[config.mk]
export PLATFORM = asap7
export DESIGN_NAME = dbu_run_ctrl
export DESIGN_NICKNAME = d
export VERILOG_FILES = /design/src/rtl/dbu_run_ctrl.sv
export SDC_FILE = /design/constraint.sdc
export NUM_CORES = 1
export LEC_CHECK = 0
export BUFFER_PORTS_ARGS = -buffer_cell BUFx2_ASAP7_75t_R
export CELL_PAD_IN_SITES_DETAIL_PLACEMENT = 0
export CELL_PAD_IN_SITES_GLOBAL_PLACEMENT = 1
export CORE_MARGIN = 1.2
export CORE_UTILIZATION = 43
export CORNER = TC
export CTS_CLUSTER_DIAMETER = 8
export CTS_CLUSTER_SIZE = 8
export DETAILED_ROUTE_END_ITERATION = 10
export HOLD_SLACK_MARGIN = 5.0
export PLACE_DENSITY = 0.77
export REMOVE_ABC_BUFFERS = 1
export SLEW_MARGIN = 20
export SYNTH_ARGS = -nofsm -noshare
export SYNTH_HDL_FRONTEND = slang
export SYNTH_SLANG_ARGS = --single-unit
[constraint.sdc]
# times in ps, capacitances in fF
create_clock -name clk -period 350 [get_ports clk]
set_input_delay 35 -clock clk [delete_from_list [all_inputs] [get_ports clk]]
set_output_delay 35 -clock clk [all_outputs]
set_load 1 [all_outputs]
[src/rtl/dbu_run_ctrl.sv]
// dbu_run_ctrl: run/step control, inspection address and 7-segment scan
// for the CPU side of the debug unit. Raw board inputs are synchronized,
// buttons are debounced into single-cycle pulses, a small FSM produces the
// CPU clock enable, and the inspected word is shown on eight hex digits.
module dbu_run_ctrl #(
  parameter int DEB_CYCLES = 4,
  parameter int SCAN_DIV   = 16,
  parameter int ADDR_W     = 8
) (
  input  logic              clk,
  input  logic              rst,
  input  logic              succ,
  input  logic              step,
  input  logic              inc,
  input  logic              dec,
  input  logic              m_rf,
  input  logic [31:0]       cpu_data,
  output logic              cpu_en,
  output logic [ADDR_W-1:0] m_rf_addr,
  output logic [15:0]       cycles,
  output logic [7:0]        an,
  output logic [6:0]        seg
);

  localparam int DEB_W  = (DEB_CYCLES > 1) ? $clog2(DEB_CYCLES + 1) : 1;
  localparam int SCAN_W = $clog2(SCAN_DIV + 1);
  localparam logic [DEB_W-1:0]  DEB_LAST  = DEB_W'(DEB_CYCLES - 1);
  localparam logic [SCAN_W-1:0] SCAN_LAST = SCAN_W'(SCAN_DIV - 1);

  typedef enum logic [1:0] {
    ST_HALT = 2'd0,
    ST_RUN  = 2'd1,
    ST_STEP = 2'd2
  } state_t;

  // Active-low hex glyph, segment order {g,f,e,d,c,b,a}.
  function automatic logic [6:0] hex_glyph(input logic [3:0] nib);
    logic [6:0] g;
    case (nib)
      4'h0:    g = 7'h40;
      4'h1:    g = 7'h79;
      4'h2:    g = 7'h24;
      4'h3:    g = 7'h30;
      4'h4:    g = 7'h19;
      4'h5:    g = 7'h12;
      4'h6:    g = 7'h02;
      4'h7:    g = 7'h78;
      4'h8:    g = 7'h00;
      4'h9:    g = 7'h10;
      4'hA:    g = 7'h08;
      4'hB:    g = 7'h03;
      4'hC:    g = 7'h46;
      4'hD:    g = 7'h21;
      4'hE:    g = 7'h06;
      4'hF:    g = 7'h0E;
      default: g = 7'h7F;
    endcase
    return g;
  endfunction

  // ---------------- input synchronizers ----------------
  // bit order: [0] step, [1] inc, [2] dec, [3] succ, [4] m_rf
  logic [4:0] sync1_q, sync2_q;
  logic [2:0] btn_s;
  logic       succ_s;
  logic       m_rf_s;

  assign btn_s  = sync2_q[2:0];
  assign succ_s = sync2_q[3];
  assign m_rf_s = sync2_q[4];

  // Two-stage synchronizer for every asynchronous board input.
  always_ff @(posedge clk or negedge rst) begin
    if (!rst) begin
      sync1_q <= 5'd0;
      sync2_q <= 5'd0;
    end else begin
      sync1_q <= {m_rf, succ, dec, inc, step};
      sync2_q <= sync1_q;
    end
  end

  // ---------------- button debouncers ----------------
  logic [2:0]       btn_lvl_q, btn_lvl_d;
  logic [2:0]       btn_prev_q;
  logic [2:0]       btn_p_q;
  logic [DEB_W-1:0] btn_cnt_q [3];
  logic [DEB_W-1:0] btn_cnt_d [3];

  // Level follows the synchronized input only after DEB_CYCLES consecutive mismatching cycles.
  always_comb begin
    for (int i = 0; i < 3; i++) begin
      btn_lvl_d[i] = btn_lvl_q[i];
      btn_cnt_d[i] = '0;
      if (btn_s[i] != btn_lvl_q[i]) begin
        if (btn_cnt_q[i] == DEB_LAST) begin
          btn_lvl_d[i] = btn_s[i];
          btn_cnt_d[i] = '0;
        end else begin
          btn_cnt_d[i] = btn_cnt_q[i] + DEB_W'(1);
        end
      end else begin
        btn_cnt_d[i] = '0;
      end
    end
  end

  // Debounce state plus registered rising-edge pulses of the debounced levels.
  always_ff @(posedge clk or negedge rst) begin
    if (!rst) begin
      btn_lvl_q  <= 3'd0;
      btn_prev_q <= 3'd0;
      btn_p_q    <= 3'd0;
      for (int i = 0; i < 3; i++) begin
        btn_cnt_q[i] <= '0;
      end
    end else begin
      btn_lvl_q  <= btn_lvl_d;
      btn_prev_q <= btn_lvl_q;
      btn_p_q    <= btn_lvl_q & ~btn_prev_q;
      for (int i = 0; i < 3; i++) begin
        btn_cnt_q[i] <= btn_cnt_d[i];
      end
    end
  end

  logic step_p, inc_p, dec_p;
  assign step_p = btn_p_q[0];
  assign inc_p  = btn_p_q[1];
  assign dec_p  = btn_p_q[2];

  // ---------------- run FSM ----------------
  state_t state_q, state_d;
  logic   cpu_en_q, cpu_en_d;

  // Next state; cpu_en is registered alongside the state so it tracks RUN/STEP exactly.
  always_comb begin
    state_d  = state_q;
    cpu_en_d = 1'b0;
    case (state_q)
      ST_HALT: begin
        if (succ_s) begin
          state_d = ST_RUN;
        end else if (step_p) begin
          state_d = ST_STEP;
        end else begin
          state_d = ST_HALT;
        end
      end
      ST_RUN: begin
        if (!succ_s) begin
          state_d = ST_HALT;
        end else begin
          state_d = ST_RUN;
        end
      end
      ST_STEP: state_d = ST_HALT;
      default: state_d = ST_HALT;
    endcase
    cpu_en_d = (state_d == ST_RUN) || (state_d == ST_STEP);
  end

  // State register, registered enable and executed-cycle counter.
  logic [15:0] cycles_q;
  always_ff @(posedge clk or negedge rst) begin
    if (!rst) begin
      state_q  <= ST_HALT;
      cpu_en_q <= 1'b0;
      cycles_q <= 16'd0;
    end else begin
      state_q  <= state_d;
      cpu_en_q <= cpu_en_d;
      cycles_q <= cycles_q + {15'd0, cpu_en_q};
    end
  end

  // ---------------- inspection address ----------------
  logic [ADDR_W-1:0] addr_q, addr_d;
  logic              m_rf_prev_q;
  logic              m_rf_chg_s;

  assign m_rf_chg_s = m_rf_s ^ m_rf_prev_q;

  // Target switch change clears the address; otherwise inc/dec step it, cancelling when coincident.
  always_comb begin
    addr_d = addr_q;
    if (m_rf_chg_s) begin
      addr_d = '0;
    end else if (inc_p && !dec_p) begin
      addr_d = addr_q + ADDR_W'(1);
    end else if (dec_p && !inc_p) begin
      addr_d = addr_q - ADDR_W'(1);
    end else begin
      addr_d = addr_q;
    end
  end

  // Address register and previous target level for change detection.
  always_ff @(posedge clk or negedge rst) begin
    if (!rst) begin
      addr_q      <= '0;
      m_rf_prev_q <= 1'b0;
    end else begin
      addr_q      <= addr_d;
      m_rf_prev_q <= m_rf_s;
    end
  end

  // ---------------- display scanner ----------------
  logic [SCAN_W-1:0] div_q, div_d;
  logic [2:0]        idx_q, idx_d;
  logic              started_q;
  logic [31:0]       snap_q, snap_d;
  logic [7:0]        an_q, an_d;
  logic [6:0]        seg_q, seg_d;
  logic              tick_s;

  assign tick_s = (div_q == SCAN_LAST);

  // Divider, digit index and frame snapshot; the first tick shows digit 0 of a fresh snapshot.
  always_comb begin
    div_d  = div_q + SCAN_W'(1);
    idx_d  = idx_q;
    snap_d = snap_q;
    an_d   = an_q;
    seg_d  = seg_q;
    if (tick_s) begin
      div_d = '0;
      if (!started_q) begin
        idx_d = 3'd0;
      end else begin
        idx_d = idx_q + 3'd1;
      end
      if (!started_q || (idx_q == 3'd7)) begin
        snap_d = cpu_data;
      end else begin
        snap_d = snap_q;
      end
      an_d  = ~(8'd1 << idx_d);
      seg_d = hex_glyph(snap_d[{idx_d, 2'b00} +: 4]);
    end else begin
      div_d = div_q + SCAN_W'(1);
    end
  end

  // Scanner registers; anodes and segments update on the same edge.
  always_ff @(posedge clk or negedge rst) begin
    if (!rst) begin
      div_q     <= '0;
      idx_q     <= 3'd0;
      started_q <= 1'b0;
      snap_q    <= 32'd0;
      an_q      <= 8'hFF;
      seg_q     <= 7'h7F;
    end else begin
      div_q     <= div_d;
      idx_q     <= idx_d;
      started_q <= started_q | tick_s;
      snap_q    <= snap_d;
      an_q      <= an_d;
      seg_q     <= seg_d;
    end
  end

  assign cpu_en    = cpu_en_q;
  assign m_rf_addr = addr_q;
  assign cycles    = cycles_q;
  assign an        = an_q;
  assign seg       = seg_q;

endmodule

==> results of run 1 <==
## cells in the final DEF, fill, tap and decap left out, types with 20 or more instances in the layout
master / instances
BUFx2: 152
AO21x1: 49
BUFx3: 34
INVx1: 75
NOR2x1: 43
AND2x2: 30
OR3x1: 20
DFFASRHQNx1: 108
TIEHIx1: 108
## path summary, 6_finish.rpt
kind,cells past startpoint,startpoint,endpoint
worst max-delay path,8,cpu_en,cycles[15]
worst min-delay path,4,step,sync1_q[0]
worst max register to register,8,cpu_en,cycles[15]
worst min register to register,1,sync1_q[4],sync2_q[4]
max in group asynchronous,5,rst,btn_cnt_q[6]
min in group asynchronous,4,rst,seg[3]
## sequential cells by signal, indices dropped and copies added, names as in the netlist, 5 cells and up
name,cells
m_rf_addr,8
seg,7
btn_cnt_q,9
sync1_q,5
div_q,5
cycles,16
snap_q,28
an,8
sync2_q,5
## layout make-up
cell class | count | area share (%)
tie cells | 108 | 4.73
repair buffers | 191 | 14.8
multi-input cells | 293 | 31.4
inverters | 77 | 3.40
clock inverters | 4 | 0.598
flip-flops and latches | 108 | 41.0
well taps | 96 | 2.80
clock buffers | 11 | 1.27
## cell families after synthesis
kind of cell | count (synthesis)
fa+ha+maj | 2
compound gates | 121
other cells | 1
simple gates | 142
xor+xnor | 28
buf+inv | 96
flops | 108
## where the power goes
group          internal, uW  switching [uW]
sequential              364            49.7
clock                  72.6             122
combinational           211             145
total                   648             317
## metal layers
| layer | vias up | part of all wire [%] | global-route usage, % |
|---|---|---|---|
| M1 | 2104 | - | - |
| M5 | 0 | 3.6 | 2.70 |
| M3 | 257 | 47 | 13.7 |
| M4 | 41 | 8.7 | 1.93 |
| M2 | 2975 | 40 | 17.8 |
| M7 | - | 0 | 0 |
| M6 | 0 | 0 | 0 |
## worst max-delay path: stages (launching register included)
cell	delay, ps
DFFASRHQNx1	66
OR5x1	54
OR3x1	33
OR3x1	32
OR4x1	43
OR2x2	27
OR3x1	33
OR2x2	28
XNOR2x1	12
## repair_timing
action                                 CTS  global route
gates resized for setup                  2             5
pin swaps                                3            18
setup endpoints to repair                8             8
hold buffers                            75             0
endpoints found under the hold margin   67             0
setup buffers                            2             5
## per-stage QoR
stage | power (uW) | hold WS (ps)
detailed placement | 767 | 40.5
global route | 1000 | 8.19
CTS | 972 | 10.1
floorplan | 681 | 8.33
global placement | 760 | 40.4
finish | 966 | 13.5
==> impl_metrics.sql, run 1 <==
INSERT INTO impl_metrics (metric_group, metric, value, unit) VALUES
('place', 'post-place-cells', '791', ''),
('die', 'ioPinCount', '79', ''),
('sta', 'unrepaired_setup_endpoints_after_global_routing', 'yes', ''),
('global_routing', 'grt_pass1_vias', '5089', ''),
('clock_tree', 'cts.clk_slew.worst_paths', '32', 'ps'),
('logic_synthesis', 'yosys-top-cells-count', 'DFFASRHQNx1, INVx1, AO21x1, NOR2x1, AND2x2', ''),
('clock_tree', 'cts_made_buffers', '9', ''),
('logic_synthesis', 'yosysWarnings', '1', ''),
('setup_path', 'timing.critical_path.required', '399', 'ps'),
('power', 'worst_ir_drop_on_vdd', '0.00390', 'V'),
('cells_and_area', 'layout.core_utilization', '58.0', '%'),
('sta', 'final_critical_path_setup_slack', '4.14', 'ps'),
('cells_and_area', 'post_route_cell_area', '99.9', 'um^2'),
('clock_tree', 'cts_num_sinks', '108', ''),
('setup_path', 'r2r_setup_slack', '4', 'ps'),
('clock_tree', 'cts_buffer_depth', '2', ''),
('setup_path', 'worst_setup_path_start_kind', 'flip-flop', ''),
('logic_synthesis', 'synth_simple_gate_area_share', '16.4', '%'),
('sta', 'fin_crit', '346', 'ps'),
('status', 'run_status', 'complete, no violations', ''),
('setup_path', 'critPathKind', 'flip-flop to flip-flop', ''),
('logic_synthesis', 'ys_ff_latch', '108', ''),
('logic_synthesis', 'mappedNetlistArea', '76.9', 'um^2'),
('logic_synthesis', 'post_synth.cell_area_avg', '0.154', 'um^2'),
('cells_and_area', 'fillerInstances', '909', ''),
('logic_synthesis', 'yosys_most_used_dff', 'DFFASRHQNx1', ''),
('logic_synthesis', 'syn-instance-count', '498', ''),
('setup_path', 'critPathArrivalTime', '395', 'ps'),
('route', 'vias_per_cell', '6.06', ''),
('sta', 'drv_slew', '0', ''),
('route', 'num_vias', '5377', ''),
('place', 'port_buffers', '78', ''),
('route', 'route.final.wire_length', '1.46', 'mm'),
('logic_synthesis', 'netlist_top_cells_area', 'DFFASRHQNx1, AO21x1, NOR2x1, INVx1, XNOR2x2', ''),
('route', 'm4_wirelength', '126', 'um'),
('setup_path', 'worstSetupEndpointType', 'flip-flop', ''),
('place', 'dp_hpwl', '1.07', 'mm'),
('die', 'floorplan.die.height', '15.8', 'um'),
('logic_synthesis', 'synth.most_common_cell', 'DFFASRHQNx1', ''),
('global_routing', 'grt_start_max_net_pins', '58', ''),
('logic_synthesis', 'synth.lib_cells_used.distinct', '32', ''),
('cells_and_area', 'area_occupied_by_multi_input_gates', '31.4', 'um^2'),
('logic_synthesis', 'synth_fa_ha_area_share', '0.436', '%'),
('power', 'total_leakage_power', '0.0718', 'uW'),
('sta', 'relSlewSlack', '53.1', '%'),
('die', 'floorplan.initialDensity', '44.7', '%'),
('logic_synthesis', 'dominant_cell_type_by_area_after_synthesis', 'DFFASRHQNx1', ''),
('route', 'drt-initial-drc-count', '84', ''),
('cells_and_area', 'sequential_cell_area', '40.9', 'um^2'),
('route', 'drt_pass1_iterations', '3', ''),
('route', 'antenna_left', '0', ''),
('cells_and_area', 'areaGrowthSynthToFinish', '29.9', '%'),
('power', 'powerDensity', '9660', 'mW/mm^2'),
('route', 'drc', '0', ''),
('sta', 'fin_tns_setup', '0', 'ps'),
('cells_and_area', 'drive_gt1_share', '39.5', '%'),
('logic_synthesis', 'synth_comb_area_leader', 'compound AO/OA/AOI/OAI gates', ''),
('sta', 'period_utilization', '98.8', '%'),
('die', 'core_area', '172', 'um^2'),
('die', 'dieArea', '249', 'um^2'),
('route', 'route.m3.wl', '686', 'um'),
('global_routing', 'grt_first_pass_wirelength', '2.41', 'mm'),
('cells_and_area', 'finish.cell_count_without_fillers', '888', ''),
('sta', 'finalHoldViolCount', '0', ''),
('logic_synthesis', 'synth_compound_gate_area_share', '17.8', '%'),
('place', 'place_congestion', '0.602', ''),
('sta', 'worst_pin_slew', '150', 'ps'),
('logic_synthesis', 'post_synthesis_share_of_cell_area_spent_on_xor_and_xnor_gates', '5.86', '%'),
('route', 'wl_per_cell', '1.64', 'um'),
('cells_and_area', 'diode_insertion_count_for_antenna_repair', '0', ''),
('sta', 'clock_skew', '5.61', 'ps');
(Power assumes the default switching activity.)
==> run 2, diff against run 1 <==
- MAX_ROUTING_LAYER: default -> M5
==> impl_metrics.sql, run 2 (synthesis results as in run 1) <==
INSERT INTO impl_metrics (metric_group, metric, value, unit) VALUES
('setup_path', 'max_stage_delay', '66', 'ps'),
('sta', 'max_freq', '2.89', 'GHz'),
('clock_tree', 'htree_num_levels', '3', ''),
('global_routing', 'grt_start_max_net_pins', '58', ''),
('cells_and_area', 'post_route_cell_area', '100', 'um^2'),
('setup_path', 'timing.critical_path.required', '400', 'ps'),
('route', 'drt-initial-drc-count', '176', ''),
('sta', 'period_utilization', '98.9', '%'),
('cells_and_area', 'diode_insertion_count_for_antenna_repair', '0', ''),
('route', 'wl_per_cell', '1.62', 'um'),
('route', 'route.final.wire_length', '1.44', 'mm'),
('place', 'place_congestion', '0.677', ''),
('sta', 'fin_crit', '346', 'ps'),
('setup_path', 'slowest_stage', 'DFFASRHQNx1', ''),
('clock_tree', 'cts.clk_slew.worst_paths', '32', 'ps'),
('clock_tree', 'cts_made_buffers', '9', ''),
('cells_and_area', 'layout.cells.most_common', 'BUFx2', ''),
('cells_and_area', 'layout_common_cells', 'BUFx2, DFFASRHQNx1, TIEHIx1, INVx1, AO21x1', ''),
('setup_path', 'crit_chain', 'OR5x1, OR3x1, OR3x1, OR4x1, OR2x2, OR3x1, OR2x2, XNOR2x1', ''),
('global_routing', 'track_usage', '9.49', '%'),
('power', 'p_total', '975', 'uW'),
('die', 'floorplan.die.width', '15.8', 'um'),
('place', 'post-place-cells', '791', ''),
('route', 'drc', '0', ''),
('flow_run', 'maxCapViolCount', '0', ''),
('cells_and_area', 'finish.cell_count_without_fillers', '890', ''),
('status', 'run_status', 'complete, no violations', ''),
('power', 'worst_ir_drop_on_vdd', '0.00349', 'V'),
('worst_hold_path', 'hold-path-cell-count', '4', ''),
('clock_tree', 'cts_root_buf', 'BUFx4', ''),
('die', 'floorplan.initialDensity', '44.7', '%'),
('setup_path', 'critical_path.n_buffers_inverters', '0', ''),
('setup_path', 'crit_top_cell', 'OR3x1', ''),
('setup_path', 'cp_top_delay_family', 'simple AND/OR/NAND/NOR gates', ''),
('route', 'num_vias', '5406', ''),
('global_routing', 'gr-total-overflow', '0', ''),
('die', 'floorplan.rows', '48', ''),
('clock_tree', 'tritoncts', 'built', ''),
('global_routing', 'grt_first_pass_wirelength', '2.39', 'mm'),
('die', 'core_area', '172', 'um^2'),
('cells_and_area', 'areaGrowthSynthToFinish', '30.2', '%'),
('cells_and_area', 'drive_gt1_share', '39.7', '%'),
('sta', 'clock_skew', '4.94', 'ps'),
('cells_and_area', 'largest_register_by_flop_count', 'snap_q', ''),
('global_routing', 'grt_pass1_vias', '5111', ''),
('place', 'placed_area', '91.7', 'um^2'),
('sta', 'fin_worst_hold_slack', '13.2', 'ps'),
('die', 'dieArea', '249', 'um^2'),
('setup_path', 'worst_setup_path_start_kind', 'flip-flop', ''),
('worst_hold_path', 'min_path_type', 'input pin to flip-flop', ''),
('route', 'vias_per_cell', '6.07', ''),
('power', 'powerDensity', '9740', 'mW/mm^2'),
('route', 'antenna_left', '0', ''),
('setup_path', 'critPathKind', 'flip-flop to flip-flop', ''),
('sta', 'finalHoldViolCount', '0', ''),
('die', 'ioPinCount', '79', ''),
('setup_path', 'register_to_register_path_depth', '8', ''),
('setup_path', 'critPathArrivalTime', '396', 'ps'),
('sta', 'relSlewSlack', '55.4', '%'),
('clock_tree', 'cts_num_sinks', '108', ''),
('sta', 'drv_slew', '0', ''),
('die', 'floorplan.die.height', '15.8', 'um'),
('power', 'total_leakage_power', '0.0719', 'uW'),
('route', 'drt_pass1_iterations', '4', ''),
('sta', 'setup_viol', '0', ''),
('setup_path', 'crit_cells', '8', ''),
('clock_tree', 'cts_buffer_depth', '2', ''),
('clock_tree', 'clkLatencyLatePin', '68', 'ps'),
('sta', 'unrepaired_setup_endpoints_after_global_routing', 'yes', ''),
('setup_path', 'timing.critical_path.fanout_max', '3', ''),
('sta', 'worst_pin_slew', '143', 'ps'),
('place', 'dp_hpwl', '1.07', 'mm'),
('place', 'port_buffers', '78', ''),
('setup_path', 'worstSetupEndpointType', 'flip-flop', ''),
('cells_and_area', 'finalNetCount', '829', ''),
('cells_and_area', 'largest_register_ffs', '28', ''),
('cells_and_area', 'layout.core_utilization', '58.1', '%');
==> run 2: cell types whose count changed in the layout (fill, tap and decap cells not counted), sizes merged <==
cell  before  now
BUF      202  203
INV       80   81
==> run 2: area by class of cell <==
class / instances / area, um^2
Fill cell: 935 / 72.1
Tie cell: 108 / 4.72
Timing Repair Buffer: 192 / 15.0
Multi-Input combinational cell: 293 / 31.3
Clock buffer: 11 / 1.27
Tap cell: 96 / 2.80
Inverter: 77 / 3.40
Clock inverter: 5 / 0.744
Sequential cell: 108 / 40.9
==> run 2: layer usage <==
layer	global-route usage, %	vias to the layer above	wire length, um
M1	-	2107	-
M2	17.8	2993	592
M3	13.5	263	661
M4	1.73	43	124
M5	2.92	0	59
M6	-	0	0
M7	-	-	0
==> run 2: tightest hold or removal path, stage by stage <==
cell   delay (ps)
BUFx2          15
BUFx2          17
BUFx2          17
BUFx2          17
==> run 2: metrics by stage <==
step	worst slack [ps]	TNS, ps
6_report	3.71	0
5_1_grt	-6.09	-6.09
4_1_cts	0.0374	0
3_5_place_dp	-1.73	-3.25
3_3_place_gp	3.09	0
2_1_floorplan	-139	-4491
==> run 2: power by group <==
part | total (uW) | switching [uW] | leakage, uW | internal, uW
combinational | 359 | 145 | 0.0512 | 214
clock | 202 | 127 | 0.00221 | 75.2
sequential | 414 | 49.5 | 0.0185 | 364
total | 975 | 322 | 0.0719 | 653
==> run 2: final timing paths <==
check | from | endpoint | slack (ps)
min in group asynchronous | rst | seg[4] | 18
max reg2reg | cpu_en | cycles[15] | 4
min reg2reg | sync1_q[3] | sync2_q[3] | 43
max in group asynchronous | rst | snap_q[24] | 241
max | cpu_en | cycles[15] | 4
min | dec | sync1_q[2] | 13
==> run 2: what timing repair did <==
| item | 4_1_cts | 5_1_grt |
|---|---|---|
| gates resized for setup | 1 | 5 |
| hold endpoints to repair | 67 | 1 |
| hold buffers | 75 | 1 |
| pin swaps | 3 | 7 |
| setup endpoints to repair | 7 | 8 |
| setup buffers | 5 | 2 |
==> run 3, diff against run 2 <==
- CORE_MARGIN: 1.2 -> default
- SETUP_SLACK_MARGIN: default -> 50.0
==> impl_metrics.sql, run 3 (synthesis results as in run 1) <==
INSERT INTO impl_metrics (metric_group, metric, value, unit) VALUES
('die', 'floorplan.rows', '49', ''),
('die', 'ioPinCount', '79', ''),
('clock_tree', 'clkLatencyLatePin', '68', 'ps'),
('power', 'switching_power', '319', 'uW'),
('cells_and_area', 'areaGrowthSynthToFinish', '38.5', '%'),
('clock_tree', 'cts_buffer_depth', '2', ''),
('setup_path', 'worst_setup_path_start_kind', 'flip-flop', ''),
('cells_and_area', 'finalNetCount', '858', ''),
('power', 'clock_share_of_power', '19.6', '%'),
('global_routing', 'grt_start_max_net_pins', '40', ''),
('setup_path', 'register_to_register_path_depth', '8', ''),
('route', 'vias_per_cell', '5.96', ''),
('setup_path', 'timing.critical_path.required', '399', 'ps'),
('worst_hold_path', 'min_path_type', 'input pin to flip-flop', ''),
('route', 'drt-initial-drc-count', '121', ''),
('global_routing', 'grt_pass1_vias', '5061', ''),
('cells_and_area', 'layout_common_cells', 'BUFx2, DFFASRHQNx1, TIEHIx1, INVx1, AO21x1', ''),
('sta', 'max_freq', '2.92', 'GHz'),
('power', 'worst_ir_drop_on_vdd', '0.00342', 'V'),
('setup_path', 'critPathArrivalTime', '391', 'ps'),
('die', 'floorplan.initialDensity', '43.6', '%'),
('cells_and_area', 'drive_gt1_share', '45.8', '%'),
('power', 'switching_share', '32.8', '%'),
('route', 'drc', '0', ''),
('route', 'num_vias', '5487', ''),
('setup_path', 'regToRegStartpoint', 'cpu_en', ''),
('global_routing', 'grt_first_pass_wirelength', '2.37', 'mm'),
('route', 'antenna_left', '0', ''),
('sta', 'worst_pin_slew', '110', 'ps'),
('setup_path', 'worstSetupEndpointType', 'flip-flop', ''),
('setup_path', 'critPathKind', 'flip-flop to flip-flop', ''),
('power', 'total_leakage_power', '0.0863', 'uW'),
('die', 'core_area', '176', 'um^2'),
('setup_path', 'worst_r2r_endpoint', 'cycles[15]', ''),
('sta', 'clock_skew', '5.14', 'ps'),
('die', 'dieArea', '236', 'um^2'),
('sta', 'period_utilization', '97.7', '%'),
('clock_tree', 'cts_root_buf', 'BUFx4', ''),
('clock_tree', 'tritoncts', 'built', ''),
('die', 'floorplan.die.width', '15.4', 'um'),
('sta', 'fin_crit', '342', 'ps'),
('power', 'internal_power', '652', 'uW'),
('setup_path', 'timing.critical_path.fanout_max', '3', ''),
('die', 'floorplan.die.height', '15.4', 'um'),
('clock_tree', 'htree_num_levels', '3', ''),
('cells_and_area', 'finish.cell_count_without_fillers', '921', ''),
('worst_hold_path', 'hold-path-cell-count', '4', ''),
('place', 'post-place-cells', '799', ''),
('sta', 'relSlewSlack', '65.5', '%'),
('place', 'port_buffers', '78', ''),
('clock_tree', 'cts.clk_slew.worst_paths', '30', 'ps'),
('setup_path', 'r2r_setup_slack', '8', 'ps'),
('sta', 'finalHoldViolCount', '0', ''),
('worst_hold_path', 'capture_endpoint_of_the_worst_hold_path', 'sync1_q[0]', ''),
('cells_and_area', 'largest_register_ffs', '28', ''),
('place', 'place_congestion', '0.665', ''),
('clock_tree', 'cts_made_buffers', '9', ''),
('worst_hold_path', 'min_from', 'step', ''),
('cells_and_area', 'layout.cells.most_common', 'BUFx2', ''),
('sta', 'unrepaired_setup_endpoints_after_global_routing', 'yes', ''),
('sta', 'drv_slew', '0', ''),
('power', 'comb_power_share', '37.7', '%'),
('sta', 'final_critical_path_setup_slack', '8.10', 'ps'),
('global_routing', 'track_usage', '10.2', '%'),
('cells_and_area', 'largest_register_by_flop_count', 'snap_q', ''),
('global_routing', 'gr-total-overflow', '0', ''),
('clock_tree', 'cts_num_sinks', '108', ''),
('cells_and_area', 'fillerInstances', '916', ''),
('place', 'dp_hpwl', '1.05', 'mm'),
('cells_and_area', 'diode_insertion_count_for_antenna_repair', '0', ''),
('flow_run', 'maxCapViolCount', '0', ''),
('sta', 'fin_tns_setup', '0', 'ps'),
('route', 'route.final.wire_length', '1.50', 'mm'),
('status', 'run_status', 'complete, no violations', ''),
('cells_and_area', 'post_route_cell_area', '107', 'um^2'),
('power', 'seq_power_share', '42.7', '%'),
('sta', 'setup_viol', '0', ''),
('place', 'placed_area', '92.5', 'um^2'),
('route', 'wl_per_cell', '1.63', 'um'),
('place', 'pre_cts_ws', '-10.8', 'ps'),
('route', 'drt_pass1_iterations', '3', ''),
('power', 'powerDensity', '9110', 'mW/mm^2');
-- run 3: cell types whose count changed in the layout (fill, tap and decap cells not counted), moves of 2 or more --
cell	previous run	this run
NOR2x1	43	15
NOR2x2	0	28
BUFx3	32	44
NAND2x1	16	14
BUFx12f	0	7
BUFx6f	7	17
NAND2x2	1	3
-- run 3: power groups by stage --
| stage | Sequential (uW) | Combinational (uW) | Clock (uW) |
|---|---|---|---|
| 2_1_floorplan | 420 | 261 | 0 |
| 3_3_place_gp | 422 | 336 | 0 |
| 3_5_place_dp | 424 | 342 | 0 |
| 4_1_cts | 413 | 362 | 194 |
| 5_1_grt | 419 | 384 | 204 |
| 6_report | 415 | 366 | 190 |
-- run 3: through the flow --
| step | utilization [%] | power (uW) | hold slack, ps |
|---|---|---|---|
| final | 60.4 | 970 | 13.8 |
| after global routing | 60.4 | 1010 | 8.05 |
| after CTS | 57.8 | 968 | 11.0 |
| after detailed placement | 52.4 | 766 | 40.5 |
| after global placement | 52.4 | 759 | 40.4 |
| after floorplan | - | 681 | 8.33 |
-- run 3: metal layers --
layer	vias up	GRT usage [%]	wire length, um
M1	2165	-	-
M2	3012	18.6	602
M3	266	15.0	726
M4	44	1.87	117
M5	0	2.94	53
M6	0	-	0
M7	-	-	0
-- run 3: timing repair --
action | in CTS | in global routing
endpoints found under the setup margin | 38 | 29
endpoints found under the hold margin | 59 | 0
resized for setup | 22 | 55
pin swaps | 23 | 17
cloned | 2 | 4
hold buffers | 75 | 0
setup buffers | 15 | 10
-- run 3: worst max-delay path by stage --
stage / start / end / slack [ps] / cells after the start
4_1_cts: cycles[3] / cycles[15] / 9 / 8
2_1_floorplan: started_q / snap_q[10] / -139 / 4
3_3_place_gp: cpu_en / cycles[15] / -8 / 8
3_5_place_dp: cpu_en / cycles[15] / -11 / 8
5_1_grt: cycles[0] / cycles[15] / -3 / 8
6_report: cpu_en / cycles[15] / 8 / 8
-- run 3: area by class of cell --
class                   count  area, um^2  area share, %
clock buffers              12        1.24           1.16
clock inverters             4       0.598          0.561
inverters                  77        3.40           3.19
multi-input cells         293        33.2           31.2
flip-flops and latches    108        40.9           38.4
well taps                  98        2.86           2.68
tie cells                 108        4.72           4.43
repair buffers            221        19.6           18.4
-- run 3: critical path, cell delays in order (launching register included) --
cell and delay [ps]:
DFFASRHQNx1 65, OR5x1 53, OR3x1 33, OR3x1 33, OR4x1 38, OR2x2 27
OR3x1 34, OR2x2 28, XNOR2x1 12
